File: config.mk
export PLATFORM = ihp-sg13g2
export DESIGN_NAME = issue_hazard_ctrl
export DESIGN_NICKNAME = d
export VERILOG_FILES = /design/src/rtl/issue_hazard_ctrl.sv
export SDC_FILE = /design/constraint.sdc
export NUM_CORES = 1
export LEC_CHECK = 0
export BUFFER_PORTS_ARGS = -buffer_cell sg13g2_buf_2
export CORE_MARGIN = 20
export CORE_UTILIZATION = 56
export CTS_CLUSTER_SIZE = 7
export DETAILED_ROUTE_END_ITERATION = 16
export GPL_TIMING_DRIVEN = 0
export HOLD_SLACK_MARGIN = 0.08
export PLACE_DENSITY = 0.78
export SYNTH_ARGS = -nofsm -noshare
export SYNTH_HDL_FRONTEND = slang
export SYNTH_SLANG_ARGS = --single-unit
File: constraint.sdc
create_clock -name clk_i -period 2.12 [get_ports clk_i]
set_input_delay 0.318 -clock clk_i [delete_from_list [all_inputs] [get_ports clk_i]]
set_output_delay 0.318 -clock clk_i [all_outputs]
set_load 0.01 [all_outputs]
File: src/rtl/issue_hazard_ctrl.sv
// ----------------------------------------------------------------------------
// issue_hazard_ctrl
// Issue/interlock controller for the dual-issue ID->exe0 boundary.
// The bypass network only covers results already sitting in the exe0_exe1 and
// exe1_wb latches. This block therefore tracks long-latency writes
// (load/mul/div) in a per-register countdown scoreboard. Each cycle it decides
// whether slot0, slot1 or neither enters exe0. It splits pairs that cannot go
// together, and it sequences the single iterative divider.
//
// Ports
//   clk_i, rstn_i             clock, asynchronous active-low reset
//   valid{0,1}_i              ID slot holds an instruction
//   use_r{j,k,d}{0,1}_i       slot reads rj / rk / rd as a source
//   r{j,k,d}{0,1}_i [4:0]     register numbers; rd is also the destination
//   we{0,1}_i                 slot writes rd
//   type{0,1}_i [1:0]         00 alu, 01 load, 10 mul, 11 div
//   mem_stall_i               dcache miss, backend frozen
//   flush_i                   exe1 redirect, kill whatever entered exe0 last
//   issue{0,1}_o              slot enters exe0 this cycle (combinational)
//   stall_id_o                hold ID / register-read stage (combinational)
//   div_busy_o                divider is iterating (registered)
// ----------------------------------------------------------------------------
module issue_hazard_ctrl #(
    parameter int unsigned LOAD_LAT = 2,
    parameter int unsigned MUL_LAT  = 2,
    parameter int unsigned DIV_LAT  = 34
) (
    input  logic       clk_i,
    input  logic       rstn_i,
    input  logic       valid0_i,
    input  logic       use_rj0_i,
    input  logic       use_rk0_i,
    input  logic       use_rd0_i,
    input  logic [4:0] rj0_i,
    input  logic [4:0] rk0_i,
    input  logic [4:0] rd0_i,
    input  logic       we0_i,
    input  logic [1:0] type0_i,
    input  logic       valid1_i,
    input  logic       use_rj1_i,
    input  logic       use_rk1_i,
    input  logic       use_rd1_i,
    input  logic [4:0] rj1_i,
    input  logic [4:0] rk1_i,
    input  logic [4:0] rd1_i,
    input  logic       we1_i,
    input  logic [1:0] type1_i,
    input  logic       mem_stall_i,
    input  logic       flush_i,
    output logic       issue0_o,
    output logic       issue1_o,
    output logic       stall_id_o,
    output logic       div_busy_o
);

    localparam int unsigned   CW        = $clog2(DIV_LAT + 1);
    localparam logic [CW-1:0] CNT_ZERO  = {CW{1'b0}};
    localparam logic [CW-1:0] CNT_ONE   = CW'(1);
    localparam logic [1:0]    TYPE_ALU  = 2'b00;
    localparam logic [1:0]    TYPE_LOAD = 2'b01;
    localparam logic [1:0]    TYPE_MUL  = 2'b10;
    localparam logic [1:0]    TYPE_DIV  = 2'b11;

    typedef enum logic [0:0] {
        DIV_IDLE = 1'b0,
        DIV_BUSY = 1'b1
    } div_state_e;

    logic [CW-1:0] cnt_q [1:31];
    logic [CW-1:0] cnt_d [1:31];
    logic [31:1]   young_q, young_d;
    div_state_e    div_state_q, div_state_d;
    logic [CW-1:0] dcnt_q, dcnt_d;
    logic          div_young_q, div_young_d;

    logic [31:0]   pend_s;
    logic          div_busy_s;
    logic          haz0_s, haz1_s, pair_conflict_s;
    logic          issue0_s, issue1_s, stall_id_s;
    logic          wr0_s, wr1_s, div_issue_s, advance_s;

    // Countdown loaded at issue for a given instruction class.
    function automatic logic [CW-1:0] lat_of(input logic [1:0] t);
        logic [CW-1:0] l;
        case (t)
            TYPE_LOAD: l = CW'(LOAD_LAT);
            TYPE_MUL:  l = CW'(MUL_LAT);
            TYPE_DIV:  l = CW'(DIV_LAT);
            default:   l = CNT_ZERO;
        endcase
        return l;
    endfunction

    // Slot-local hazard. pend[0] is always clear, so r0 never matches.
    // type[1] covers both mul and div, which share the busy divider check.
    function automatic logic slot_haz(input logic [31:0] pend,
                                      input logic        use_rj,
                                      input logic [4:0]  rj,
                                      input logic        use_rk,
                                      input logic [4:0]  rk,
                                      input logic        use_rd,
                                      input logic [4:0]  rd,
                                      input logic        we,
                                      input logic [1:0]  t,
                                      input logic        dbusy);
        return (use_rj & pend[rj]) | (use_rk & pend[rk]) | (use_rd & pend[rd]) |
               (we & pend[rd]) | (t[1] & dbusy);
    endfunction

    // True when a slot reads register r through any of its source ports.
    function automatic logic reads_reg(input logic       use_rj,
                                       input logic [4:0] rj,
                                       input logic       use_rk,
                                       input logic [4:0] rk,
                                       input logic       use_rd,
                                       input logic [4:0] rd,
                                       input logic [4:0] r);
        return (use_rj & (rj == r)) | (use_rk & (rk == r)) | (use_rd & (rd == r));
    endfunction

    // Pending view of the scoreboard; r0 is never tracked.
    always_comb begin
        pend_s = 32'b0;
        for (int r = 1; r < 32; r++) begin
            pend_s[r] = (cnt_q[r] != CNT_ZERO);
        end
    end

    // Issue decision, pair split and ID stall.
    always_comb begin
        div_busy_s = (div_state_q == DIV_BUSY);
        haz0_s = slot_haz(pend_s, use_rj0_i, rj0_i, use_rk0_i, rk0_i, use_rd0_i, rd0_i,
                          we0_i, type0_i, div_busy_s);
        haz1_s = slot_haz(pend_s, use_rj1_i, rj1_i, use_rk1_i, rk1_i, use_rd1_i, rd1_i,
                          we1_i, type1_i, div_busy_s);
        // Slot1 cannot see slot0's result within the same stage. A same-stage
        // double write resolves in slot0's favour in the bypass, so slot1's
        // write would be the one architecturally lost. Only one mul/div unit.
        pair_conflict_s =
            (we0_i & (rd0_i != 5'd0) &
             reads_reg(use_rj1_i, rj1_i, use_rk1_i, rk1_i, use_rd1_i, rd1_i, rd0_i)) |
            (we0_i & we1_i & (rd0_i == rd1_i) & (rd0_i != 5'd0)) |
            (type0_i[1] & type1_i[1]);
        issue0_s    = rstn_i & valid0_i & ~haz0_s & ~mem_stall_i & ~flush_i;
        issue1_s    = issue0_s & valid1_i & ~haz1_s & ~pair_conflict_s;
        stall_id_s  = rstn_i & valid0_i & ~(issue0_s & (issue1_s | ~valid1_i));
        wr0_s       = issue0_s & we0_i & (rd0_i != 5'd0) & (type0_i != TYPE_ALU);
        wr1_s       = issue1_s & we1_i & (rd1_i != 5'd0) & (type1_i != TYPE_ALU);
        div_issue_s = (issue0_s & (type0_i == TYPE_DIV)) | (issue1_s & (type1_i == TYPE_DIV));
        advance_s   = ~mem_stall_i & ~flush_i;
    end

    assign issue0_o   = issue0_s;
    assign issue1_o   = issue1_s;
    assign stall_id_o = stall_id_s;
    assign div_busy_o = div_busy_s;

    // Scoreboard next state: flush kills young entries, stall freezes, else count down.
    always_comb begin
        young_d = young_q;
        for (int r = 1; r < 32; r++) begin
            cnt_d[r] = cnt_q[r];
        end
        if (flush_i) begin
            // Only entries written by the killed exe0 content are young.
            for (int r = 1; r < 32; r++) begin
                if (young_q[r]) begin
                    cnt_d[r] = CNT_ZERO;
                end else begin
                    cnt_d[r] = cnt_q[r];
                end
            end
            young_d = 31'b0;
        end else if (advance_s) begin
            young_d = 31'b0;
            for (int r = 1; r < 32; r++) begin
                if (wr0_s && (rd0_i == 5'(r))) begin
                    cnt_d[r]   = lat_of(type0_i);
                    young_d[r] = 1'b1;
                end else if (wr1_s && (rd1_i == 5'(r))) begin
                    cnt_d[r]   = lat_of(type1_i);
                    young_d[r] = 1'b1;
                end else if (pend_s[r]) begin
                    cnt_d[r] = cnt_q[r] - CNT_ONE;
                end else begin
                    cnt_d[r] = cnt_q[r];
                end
            end
        end else begin
            young_d = young_q;
        end
    end

    // Divider sequencer next state; freezes and flushes like the scoreboard.
    always_comb begin
        div_state_d = div_state_q;
        dcnt_d      = dcnt_q;
        div_young_d = div_young_q;
        if (flush_i) begin
            if (div_young_q) begin
                div_state_d = DIV_IDLE;
                dcnt_d      = CNT_ZERO;
            end else begin
                div_state_d = div_state_q;
            end
            div_young_d = 1'b0;
        end else if (advance_s) begin
            div_young_d = 1'b0;
            case (div_state_q)
                DIV_IDLE: begin
                    if (div_issue_s) begin
                        div_state_d = DIV_BUSY;
                        dcnt_d      = CW'(DIV_LAT);
                        div_young_d = 1'b1;
                    end else begin
                        div_state_d = DIV_IDLE;
                    end
                end
                DIV_BUSY: begin
                    // Leave BUSY on the same edge where the countdown hits 0,
                    // so busy lines up with the scoreboard entry of the div.
                    if (dcnt_q <= CNT_ONE) begin
                        div_state_d = DIV_IDLE;
                        dcnt_d      = CNT_ZERO;
                    end else begin
                        dcnt_d = dcnt_q - CNT_ONE;
                    end
                end
                default: begin
                    div_state_d = DIV_IDLE;
                    dcnt_d      = CNT_ZERO;
                end
            endcase
        end else begin
            div_young_d = div_young_q;
        end
    end

    // State registers.
    always_ff @(posedge clk_i or negedge rstn_i) begin
        if (!rstn_i) begin
            for (int r = 1; r < 32; r++) begin
                cnt_q[r] <= CNT_ZERO;
            end
            young_q     <= 31'b0;
            div_state_q <= DIV_IDLE;
            dcnt_q      <= CNT_ZERO;
            div_young_q <= 1'b0;
        end else begin
            for (int r = 1; r < 32; r++) begin
                cnt_q[r] <= cnt_d[r];
            end
            young_q     <= young_d;
            div_state_q <= div_state_d;
            dcnt_q      <= dcnt_d;
            div_young_q <= div_young_d;
        end
    end

endmodule
======== Word level (Yosys, flattened, before mapping) ========
Cells that the tools add are included.
storage, ports and cells
  register bits after elaboration ......... 225
  word-level logic and storage cells ...... 621
operators by class
  $add $sub $neg .......................... 32
  order comparisons ....................... 7
  equal/unequal tests ..................... 105
  multiplexer cells ....................... 219
  bitwise gates (word level) .............. 59
  reduce and logical (&&, ||, !) cells .... 164
operator list
  kind                                                                          count
  6-bit two-way mux                                                             129
  186-bit two-way mux                                                           2
  6-bit by 1-bit subtractor with 6-bit output, second input constant            32
  6-bit nonzero test                                                            31
  5-bit equality test, second input constant                                    32
  4-bit nonzero test                                                            31
  3-bit AND reduction                                                           32
  5-bit by 4-bit equality test with 1-bit output, second input constant         16
  1-bit two-way mux                                                             76
  2-bit by 1-bit != test with 1-bit output, second input constant               32
  1-bit logical AND                                                             62
  31-bit two-way mux                                                            2
  5-bit by 3-bit equality test with 1-bit output, second input constant         8
  1-bit bitwise AND                                                             37
  5-bit by 6-bit less-than comparator with 1-bit output, second input constant  6
  6-bit one-hot mux with 2 select lines                                         3
  1-bit binary-select mux with 5-bit select                                     6
  5-bit by 2-bit equality test with 1-bit output, second input constant         4
  5-bit equality test                                                           4
  1-bit OR                                                                      14
  5-bit by 1-bit equality test with 1-bit output, second input constant         2
  5-bit nonzero test                                                            2
  2-bit equality test, second input constant                                    4
  1-bit inverter                                                                8
  7 further kinds                                                               11

======== Longest topological paths before layout ========
Gate-level depths: netlist (run 1).
  depth after elaboration ................. 23
  mapped depth ............................ 20
  gate-level depth less buffers ........... 12

======== Least setup slack after synthesis (run 1) ========
OpenSTA, ideal clock, no wires.
  kind .................................... flip-flop to flip-flop
  start point ............................. register cnt_q[102] (netlist name)
  end point ............................... register cnt_q[109] (netlist name)
  arrival time ............................ 2.147 ns
  data required time ...................... 1.998 ns
  setup slack ............................. -0.148 ns
  cell stages (with the launch flop) ...... 21
  clock period less this slack ............ 2.268 ns
  path through ............................ dfrbpq_1 -> buf_4 -> or3_1 -> buf_4 -> nor4_1 -> buf_2 -> mux4_1 -> nor3_1 -> nor4_2 -> a22oi_1 -> buf_4 -> or3_1 -> buf_8 -> inv_8 -> and4_1 -> buf_8 -> buf_16 -> a22oi_1 -> buf_2 -> a21oi_1 -> mux2_1
between the ends
  longest elaborated chain between the ends .. 23
RTL lines
  element                                    RTL line  text
  start, declared                            69        logic [CW-1:0] cnt_q [1:31];
  start signal, assigned by index            251       cnt_q[r] <= cnt_d[r];
  6-bit nonzero test (*)                     125       pend_s[r] = (cnt_q[r] != CNT_ZERO);
  1-bit binary-select mux with 5-bit select  106       return (use_rj & pend[rj]) | (use_rk & pend[rk]) | (use_rd & pend[rd]) |
  1-bit two-way mux (not written as such)    106
  1-bit bitwise AND                          106
  1-bit OR (2 in series)                     106
  1-bit OR (*)                               106
  1-bit OR (*)                               107       (we & pend[rd]) | (t[1] & dbusy);
  1-bit inverter (*)                         144       issue0_s = rstn_i & valid0_i & ~haz0_s & ~mem_stall_i & ~flush_i;
  1-bit bitwise AND (*) (3 in series)        144
  via issue0_o                               50        output logic issue0_o,
  1-bit bitwise AND (3 in series)            145       issue1_s = issue0_s & valid1_i & ~haz1_s & ~pair_conflict_s;
  1-bit bitwise AND (3 in series)            148       wr1_s = issue1_s & we1_i & (rd1_i != 5'd0) & (type1_i != TYPE_ALU);
  1-bit logical AND                          180       end else if (wr1_s && (rd1_i == 5'(r))) begin
  6-bit two-way mux                          180
  6-bit two-way mux                          177       if (wr0_s && (rd0_i == 5'(r))) begin
  186-bit two-way mux                        174       end else if (advance_s) begin
  186-bit two-way mux                        164       if (flush_i) begin
The timed path passes the listed nets; every way through them passes the cells marked *. The select of a mux whose other input is x is not followed.
A chain may end at the register's enable or synchronous reset.

======== Final worst setup path (run 1) ========
  start point ............................. register cnt_q[55] (netlist name)
  end point ............................... register cnt_q[137] (netlist name)
between the ends
  longest elaborated chain between the ends .. 23
RTL lines
  element                                    RTL line
  6-bit nonzero test (*)                     125
  1-bit binary-select mux with 5-bit select  106
  1-bit two-way mux (not written as such)    106
  1-bit bitwise AND                          106
  1-bit OR (3 in series)                     106
  1-bit OR                                   107
  1-bit inverter                             144
  1-bit bitwise AND (3 in series)            144
  1-bit bitwise AND (3 in series)            145
  1-bit bitwise AND (3 in series)            148
  1-bit logical AND                          180
  6-bit two-way mux                          180
  6-bit two-way mux                          177
  186-bit two-way mux                        174
  186-bit two-way mux                        164
Every way passes the cells marked *; elsewhere a longest branch is shown, timed or not. The select of a mux whose other input is x is not followed.

==> impl_metrics.csv, run 1 <==
group,metric,value,unit
setup_path,ff2ff_path_depth,16,
setup_path,cpPeakStageDelay,280,ps
layout,syn_to_final_growth,23.8,%
timing,drv_slew,0,
drt,drtIter0Drc,2164,
drt,drtPass1Iterations,5,
timing,max_freq,363,MHz
setup_path,cp_max_fo,7,
grt,grt_pass1_vias,16453,
timing,setup_viol,121,
setup_path,worst-endpoint-required,2310,ps
logic_synthesis,ys_types,36,
job,cap_violations,0,
timing,rsz0062_at_grt,"true",
drt,ant_nets,0,
power,p_seq_frac,0.427,
logic_synthesis,ys_seq_elements,225,
power,p_int,14000,µW
grt,grt_usage,0.168,
setup_path,crit_family,"simple AND/OR/NAND/NOR gates",
worst_hold_path,hold_start,"cnt_q[178]",
clocking,clkSinkCount,225,
clocking,clockBufferDepth,3,
logic_synthesis,netlist_top_cells_area,"dfrbpq_1 (39%), o21ai_1 (8.8%), nand2_1 (5.6%), nor2_1 (4.1%), buf_1 (3.6%)",
power,combPwrFrac,0.344,
drt,vias,18194,
layout,drive_gt1_frac,0.173,
clocking,cts_tree,"built",
timing,worst_pin_slew,742,ps
floorplan,taps,0,
logic_synthesis,yosys_warnings,1,
drt,drc_errors,0,
timing,worst_slack,-631,ps
power,ir_drop,10600,µV
floorplan,start_util,0.573,
timing,period_minus_slack,2750,ps
clocking,hold_buffers,0,
clocking,clkLatencyLatePin,320,ps
grt,grt_overflow,0,
power,pwr-share-clk,0.229,
floorplan,io_pins,52,
timing,hold_violations,0,
floorplan,dieHeight,264,µm
setup_path,r2r_setup_slack,-630,ps
placement,dpl.hpwl,66500,µm
grt,grt_max_degree,9,
floorplan,fp.dieArea,69700,µm²
placement,post-place-ws,-1940,ps
setup_path,reg2reg_to,"cnt_q[137]",
setup_path,worstSetupPathDepth,16,
run_status,failed_checks,"setup timing",
setup_path,worst_path_max_delay_cell,"a221oi_1",
logic_synthesis,yosysTopAreaCell,"dfrbpq_1",
logic_synthesis,syn_nets,2040,
logic_synthesis,synthMuxAreaShare,0.0487,
timing,slew_headroom,0.704,
setup_path,crit_chain,"nor3_2, nand2_1, buf_1, a22oi_1, nor2_1, nor4_1, a221oi_1, nor4_2, buf_4, buf_16, and4_2, buf_16, buf_16, a221oi_1, a221oi_1, mux2_1",
floorplan,placementRows,58,
setup_path,critPathKind,"reg2reg",
logic_synthesis,syn_inst,1992,
setup_path,r2r_start,"cnt_q[55]",
run_status,status,"finished, violations left",
clocking,cts_made_buffers,42,
clocking,cts_root_buf,"buf_8",
drt,wire_per_inst,40.1,µm
clocking,clkTransAtPathRegs,30,ps
floorplan,die_w,264,µm
layout,layout.cells.non_filler,2335,
layout,layout.nets,2376,
logic_synthesis,synth_compound_area_frac,0.188,
worst_hold_path,hold_path_class,"reg2reg",
logic_synthesis,synth_top_area_share,0.392,
logic_synthesis,synth_xor_area_frac,0.00981,
power,swShare,0.306,
grt,antenna_found_initial,0,
setup_path,cp-endpoint,"cnt_q[137]",
setup_path,crit_path_end_kind,"register",
timing,clock_skew,18.6,ps
grt,grt_pass1_wl,130000,µm
floorplan,core-area,49000,µm²
layout,diodes,0,
power,switchingPower,6160,µW
logic_synthesis,synth-simple-area-share,0.266,
timing,drv_fanout,0,
drt,wirelength,93600,µm
power,p_leak,1.21,µW
clocking,htreeDepth,3,
setup_path,cp_num_buf_inv,5,
setup_path,crit_start,"cnt_q[55]",
layout,nFillCells,2089,
timing,fin_crit_sh,1.30,
setup_path,arrival,2940,ps
logic_synthesis,synth_comb_area_leader,"simple AND/OR/NAND/NOR gates",
drt,vias_per_cell,7.79,
setup_path,startpoint_type,"register",
power,p_per_area,579,nW/µm²
logic_synthesis,seq_area_frac_synth,0.392,
placement,gp_congestion,0.649,
placement,port_buffers,26,
placement,post-place-cells,2140,
logic_synthesis,synth_area,28100,µm²
logic_synthesis,avgSynthCellArea,14.1,µm²
-- cell families (layout without fill, tap and decap cells) --
| family | after synthesis | count (layout) |
|---|---|---|
| and+or+nand+nor | 839 | 839 |
| xor gates and xnor gates | 19 | 19 |
| DFF | 225 | 225 |
| AOI/OAI and AO/OA | 523 | 523 |
| buffers and inverters | 326 | 669 |
| muxes | 60 | 60 |
-- worst reg2reg max path, stage delays in order (launching register included) --
cell and delay [ps]:
dfrbpq_1 220, nor3_2 220, nand2_1 110, buf_1 220, a22oi_1 140, nor2_1 60
nor4_1 170, a221oi_1 190, nor4_2 130, buf_4 140, buf_16 70, and4_2 220
buf_16 100, buf_16 70, a221oi_1 100, a221oi_1 280, mux2_1 180
-- metal layers --
metal	global-route usage	wire, µm
Metal3	0.261	38700
Metal4	0.0584	16900
Metal2	0.362	35500
Metal5	0.00640	2500
-- worst min-delay path by stage --
stage / slack [ps] / to / cells past startpoint
floorplan: 260 / cnt_q[184] / 2
global placement: 270 / cnt_q[184] / 2
detailed placement: 280 / cnt_q[184] / 2
CTS: 290 / cnt_q[150] / 4
global route: 290 / cnt_q[150] / 4
finish: 290 / cnt_q[178] / 2
-- state kept, by name, indices dropped and copies added, names as in the netlist --
signal       count
div_busy_o       1
div_young_q      1
cnt_q          186
dcnt_q           6
young_q         31
-- cells in the final DEF (no fill, tap or decap), drive strengths merged, types with 29 or more instances in the layout --
cell,n
buf,574
o21ai,273
dfrbpq,225
nand2,217
nor2,159
inv,95
nand3,93
a21oi,93
nor3,79
a22oi,74
and2,72
nand2b,65
a221oi,54
mux2,46
nor4,31
a21o,29
-- power groups by stage --
| stage | combinational [µW] | sequential [µW] | clock (µW) |
|---|---|---|---|
| 4_1_cts | 6320 | 8550 | 4560 |
| 3_5_place_dp | 5640 | 8520 | 0 |
| 6_report | 6930 | 8610 | 4610 |
| 3_3_place_gp | 5330 | 8520 | 0 |
| 2_1_floorplan | 4100 | 8350 | 0 |
| 5_1_grt | 7300 | 8710 | 4740 |
-- what timing repair did --
| action | in CTS | in global routing |
|---|---|---|
| setup endpoints to repair | 193 | 156 |
| gates resized for setup | 229 | 115 |
| setup buffers | 113 | 72 |
| pin swaps | 112 | 96 |
-- stage by stage --
stage	hold WS (ps)	TNS [ps]	total power [µW]	instance area, µm²	utilization
2_1_floorplan	263	-1050	12500	28200	-
3_3_place_gp	274	-616430	13800	28400	0.580
3_5_place_dp	283	-206230	14200	29300	0.598
4_1_cts	287	-37720	19400	33600	0.686
5_1_grt	289	-68920	20800	34800	0.710
6_report	288	-56980	20200	34800	0.710
-- final cells by class --
class	count	area, µm²	share of cell area
clock buffers	50	2070	0.0595
multi-input cells	1441	14800	0.424
flip-flops and latches	225	11000	0.317
plain buffers	204	2270	0.0653
inverters	94	532	0.0153
clock inverters	1	5.44	0.000156
repair buffers	320	4110	0.118
-- synthesized netlist by cell type --
master	n
nand3_1	93
a21o_1	29
xnor2_1	5
inv_8	1
and3_1	8
or2_1	28
nand2_2	2
o21ai_1	273
a21oi_1	93
nor2_2	1
nor3_1	64
mux2_1	46
nor3_2	15
nand2b_1	65
buf_1	140
buf_4	31
nor4_2	12
nand3b_1	18
nand2_1	215
dfrbpq_1	225
mux4_1	14
or3_1	18
nor4_1	19
buf_16	1
inv_1	93
a22oi_1	74
and2_1	72
or4_1	6
nor2b_1	28
and4_1	4
nor2_1	158
nand4_1	13
buf_2	52
xor2_1	14
buf_8	8
a221oi_1	54
Note: power is estimated with default switching activity, not from simulation.
==> inputs of run 2 (changes only) <==
PLACE_DENSITY = 0.8   (was 0.78)
==> run 2 against run 1 <==
The flow still finishes with violations (setup timing). First-iteration DRC count is 2.6% higher. Cell count is 1.8% higher. Total power is 1.2% higher. Utilization is 0.27 points lower. Register-to-register slack worse by 90 ps. Clock-buffer cell count stayed put. Worst hold slack worse by 1.2 ps. Largest power group unchanged. Highest routed layer unchanged.
==> impl_metrics.csv, run 2 (synthesis gave the netlist of run 1 again) <==
group,metric,value,unit
run_status,status,"finished, violations left",
run_status,failed_checks,"setup timing",
clocking,clkLatencyLatePin,310,ps
worst_hold_path,hold_start,"cnt_q[177]",
floorplan,io_pins,52,
layout,layout_common_cells,"buf_1 (335), o21ai_1 (273), dfrbpq_1 (211)",
layout,largest-register,"cnt_q",
clocking,cts_tree,"built",
placement,post-place-ws,-1810,ps
drt,drtPass1Iterations,6,
setup_path,critPathKind,"in2reg",
drt,wl_metal4,18400,µm
floorplan,placementRows,58,
grt,grt_pass1_vias,16623,
timing,clock_skew,12.2,ps
drt,ant_nets,0,
clocking,cts_made_buffers,42,
clocking,clkSinkCount,225,
placement,port_buffers,26,
setup_path,r2r_start,"cnt_q[1]",
timing,worst_pin_slew,719,ps
floorplan,taps,0,
grt,grt_pass1_wl,130000,µm
drt,wirelength,94400,µm
timing,drv_slew,0,
layout,mostFrequentLayoutCell,"buf_1",
setup_path,cpPeakStageDelay,200,ps
layout,reg_top3,"cnt_q x186, young_q x31, dcnt_q x6",
grt,antenna_found_initial,0,
layout,fin_util,0.707,
drt,drtIter0Drc,2221,
power,ir_drop,14400,µV
setup_path,crit_path_end_kind,"register",
setup_path,worst-endpoint-required,2310,ps
setup_path,crit_chain,"buf_2, buf_2, buf_2, nor2b_1, and2_1, buf_1, a21oi_1, nand4_1, nor4_2, nor3_2, nor4_2, buf_4, buf_16, and4_2, buf_8, buf_16, buf_16, buf_16, a221oi_1, o21ai_1, mux2_1",
power,p_leak,1.21,µW
timing,hold_violations,0,
timing,setup_viol,123,
drt,wire_per_inst,39.7,µm
floorplan,start_util,0.573,
setup_path,crit_family,"simple AND/OR/NAND/NOR gates",
setup_path,worst_path_max_delay_cell,"nor4_2",
clocking,clkTransAtPathRegs,30,ps
timing,fin_hold_ws,287,ps
worst_hold_path,hold_path_class,"reg2reg",
timing,rsz0062_at_grt,"true",
setup_path,cp_max_fo,8,
job,cap_violations,0,
layout,largest_reg_flops,186,
placement,gp_congestion,0.640,
clocking,cts_root_buf,"buf_8",
timing,max_freq,352,MHz
drt,vias,18492,
placement,dpl.hpwl,66600,µm
setup_path,arrival,3030,ps
layout,layout.nets,2419,
floorplan,die_w,264,µm
clocking,clockBufferDepth,3,
drt,drc_errors,0,
grt,grt_usage,0.167,
timing,worst_slack,-725,ps
drt,wirelength_metal2,35400,µm
clocking,htreeDepth,3,
layout,drive_gt1_frac,0.169,
timing,drv_fanout,0,
timing,slew_headroom,0.713,
floorplan,dieHeight,264,µm
setup_path,cpMostUsedCell,"buf_16",
grt,grt_overflow,0,
layout,diodes,0,
floorplan,core-area,49000,µm²
setup_path,startpoint_type,"input pin",
layout,syn_to_final_growth,23.3,%
setup_path,cp_num_buf_inv,10,
power,p_per_area,588,nW/µm²
drt,vias_per_cell,7.78,
timing,fin_crit_sh,1.34,
setup_path,crit_start,"rd1_i[1]",
grt,grt_max_degree,9,
floorplan,fp.dieArea,69700,µm²
drt,route.metal3.wl,38100,µm
timing,period_minus_slack,2840,ps
run 2: final cells by class:
cell class | count | area (µm²)
flip-flops and latches | 225 | 11000
plain buffers | 209 | 2300
clock inverters | 1 | 5.44
inverters | 94 | 528
multi-input cells | 1441 | 14800
repair buffers | 358 | 3940
fillers | 2102 | 14400
clock buffers | 50 | 2070
run 2: worst register-to-register path: cells and delay by family (launching register included):
family,cells,stage delay [ps]
multiplexers,2,420
AND/OR/NAND/NOR,4,700
AO/OA/AOI/OAI,4,640
flip-flops,1,160
buffers and inverters,9,810
run 2: worst paths after layout:
kind | cells after the start | end | slack (ps)
min in group asynchronous | 2 | cnt_q[2] | 440
max in group asynchronous | 5 | cnt_q[36] | 720
worst max register to register | 19 | cnt_q[131] | -720
worst max-delay path | 21 | cnt_q[131] | -720
worst min register to register | 1 | cnt_q[177] | 290
worst min-delay path | 1 | cnt_q[177] | 290
run 2: metal layers:
layer	GRT usage	share of wire	vias up
Metal1	-	-	7855
Metal2	0.367	0.37	8344
Metal3	0.256	0.40	2000
Metal4	0.0570	0.19	293
Metal5	0.00616	0.027	-
run 2: stage by stage:
stage	area (µm²)	total power, µW	TNS [ps]	instances
2_1_floorplan	28200	12500	-1050	1992
3_3_place_gp	28400	13800	-615980	2018
5_1_grt	34700	21000	-76010	2378
6_report	34700	20400	-65960	2378
4_1_cts	33800	19500	-40450	2333
3_5_place_dp	29300	14100	-190680	2139
run 2: repair_timing:
action                                  CTS  global route
endpoints found under the setup margin  185           171
setup buffers                           166            71
resized for setup                       210            94
hold buffers                              0             0
pin swaps                               105            67
run 2: power breakdown:
part	total [µW]	internal (µW)	switching, µW
Combinational	7210	3150	4050
Sequential	8620	7870	747
Clock	4570	3110	1470
Total	20400	14100	6270
==> inputs of run 3 (changes only) <==
PLACE_DENSITY = unset   (was 0.8)
PLACE_DENSITY_LB_ADDON = 0.05   (was unset)
==> run 3 against run 2 <==
The run still ends with setup timing unresolved. Worst setup slack improved by 130 ps. Sequential power fell by 0.5%. Flip-flop and latch count unchanged. Via count fell by 5.9%. Die area unchanged. Critical path type unchanged. Critical endpoint is now cnt_q[167].
==> impl_metrics.csv, run 3 (synthesis gave the netlist of run 1 again) <==
group,metric,value,unit
run_status,status,"finished, violations left",
run_status,failed_checks,"setup timing",
drt,drc_errors,0,
power,p_leak,1.18,µW
layout,nFillCells,2266,
timing,period_minus_slack,2720,ps
clocking,clkLatencyLatePin,310,ps
layout,syn_to_final_growth,23.3,%
layout,mostFrequentLayoutCell,"buf_1",
timing,hold_violations,0,
placement,port_buffers,26,
clocking,cts_tree,"built",
floorplan,core-area,49000,µm²
layout,multiInputGateArea,14800,µm²
setup_path,critPathKind,"in2reg",
drt,ant_nets,0,
timing,drv_fanout,0,
layout,reg_top3,"cnt_q x186, young_q x31, dcnt_q x6",
layout,largest_reg_flops,186,
timing,max_freq,368,MHz
drt,wire_per_inst,39.3,µm
timing,tns,-52030,ps
drt,drtPass1Iterations,5,
job,cap_violations,0,
clocking,cts_made_buffers,42,
setup_path,crit_chain,"buf_2, buf_2, buf_2, nor2_2, and2_1, buf_1, a22oi_1, nand4_1, nor4_2, nor3_2, nor4_2, buf_4, buf_16, and4_1, buf_8, buf_1, buf_8, a221oi_1, o21ai_1, mux2_1",
timing,worst_pin_slew,737,ps
grt,antenna_found_initial,0,
setup_path,worst_path_max_delay_cell,"nor4_2",
setup_path,startpoint_type,"input pin",
layout,fin_util,0.707,
drt,vias_per_cell,7.46,
layout,drive_gt1_frac,0.176,
timing,worst_slack,-599,ps
setup_path,worst-endpoint-required,2310,ps
clocking,htreeDepth,3,
worst_hold_path,hold_path_class,"reg2reg",
drt,wirelength,91700,µm
grt,grt_pass1_wl,129000,µm
timing,slew_headroom,0.706,
timing,setup_viol,121,
floorplan,taps,0,
setup_path,crit_path_end_kind,"register",
layout,layout_common_cells,"buf_1 (286), o21ai_1 (273), dfrbpq_1 (213)",
power,ir_drop,9730,µV
setup_path,cpMostUsedCell,"buf_2",
floorplan,start_util,0.573,
floorplan,die_w,264,µm
setup_path,cpPeakStageDelay,200,ps
floorplan,placementRows,58,
power,p_per_area,575,nW/µm²
floorplan,fp.dieArea,69700,µm²
setup_path,arrival,2910,ps
grt,grt_overflow,0,
floorplan,dieHeight,264,µm
clocking,clockBufferDepth,3,
placement,post-place-ws,-2330,ps
timing,rsz0062_at_grt,"true",
clocking,clkTransAtPathRegs,30,ps
setup_path,cp_max_fo,8,
clocking,cts_root_buf,"buf_8",
clocking,clkSinkCount,225,
drt,drtIter0Drc,1815,
timing,drv_slew,0,
layout,largest-register,"cnt_q",
timing,clock_skew,10.1,ps
grt,grt_usage,0.168,
layout,layout.nets,2373,
drt,vias,17398,
placement,gp_congestion,0.639,
grt,grt_pass1_vias,15831,
timing,fin_crit_sh,1.28,
grt,grt_max_degree,9,
layout,register_area,11000,µm²
placement,dpl.hpwl,68300,µm
floorplan,io_pins,52,
layout,diodes,0,
[run 3: worst paths after layout]
check,start,end,slack (ps),cells after the start
min,cnt_q[177],cnt_q[177],290,1
max in group asynchronous,rstn_i,cnt_q[113],820,5
max,rd1_i[1],cnt_q[167],-600,20
min reg2reg,cnt_q[177],cnt_q[177],290,1
min in group asynchronous,rstn_i,cnt_q[59],380,2
max reg2reg,cnt_q[138],cnt_q[167],-570,17
[run 3: layout make-up]
class	instances	share of cell area
inverter	94	0.0155
clock buffer	50	0.0598
clock inverter	1	0.000157
sequential	225	0.319
timing repair buffer	318	0.112
multi-input combinational	1441	0.428
buffer	203	0.0659
[run 3: report_power, final]
group | internal [µW] | switching (µW)
Clock | 3110 | 1480
Combinational | 2970 | 3800
Sequential | 7870 | 711
[run 3: timing repair]
action                                 CTS  global route
gates cloned                             0             0
setup endpoints to repair              210           169
pin swaps                              117            78
gates resized for setup                244            95
endpoints found under the hold margin    0             0
hold buffers                             0             0
setup buffers                          114            67
[run 3: worst max-delay path: cells and delay by family]
| family | cells | cell delay (ps) |
|---|---|---|
| and+or+nand+nor | 7 | 1020 |
| AOI/OAI and AO/OA | 3 | 440 |
| muxes | 1 | 190 |
| buffers and inverters | 9 | 930 |
[run 3: routing by layer]
metal	global-route usage	vias up	wire length, µm
Metal4	0.0248	115	12300
Metal5	0.00437	-	1530
Metal3	0.270	1419	40100
Metal1	-	7754	-
Metal2	0.388	8110	37800
[run 3: stage by stage]
step	cells	instance area, µm²	hold WS [ps]	total power (µW)
2_1_floorplan	1992	28200	263	12500
3_3_place_gp	2018	28400	278	13900
3_5_place_dp	2141	29300	280	14200
4_1_cts	2283	33800	271	19400
5_1_grt	2332	34700	286	20600
6_report	2332	34700	294	19900
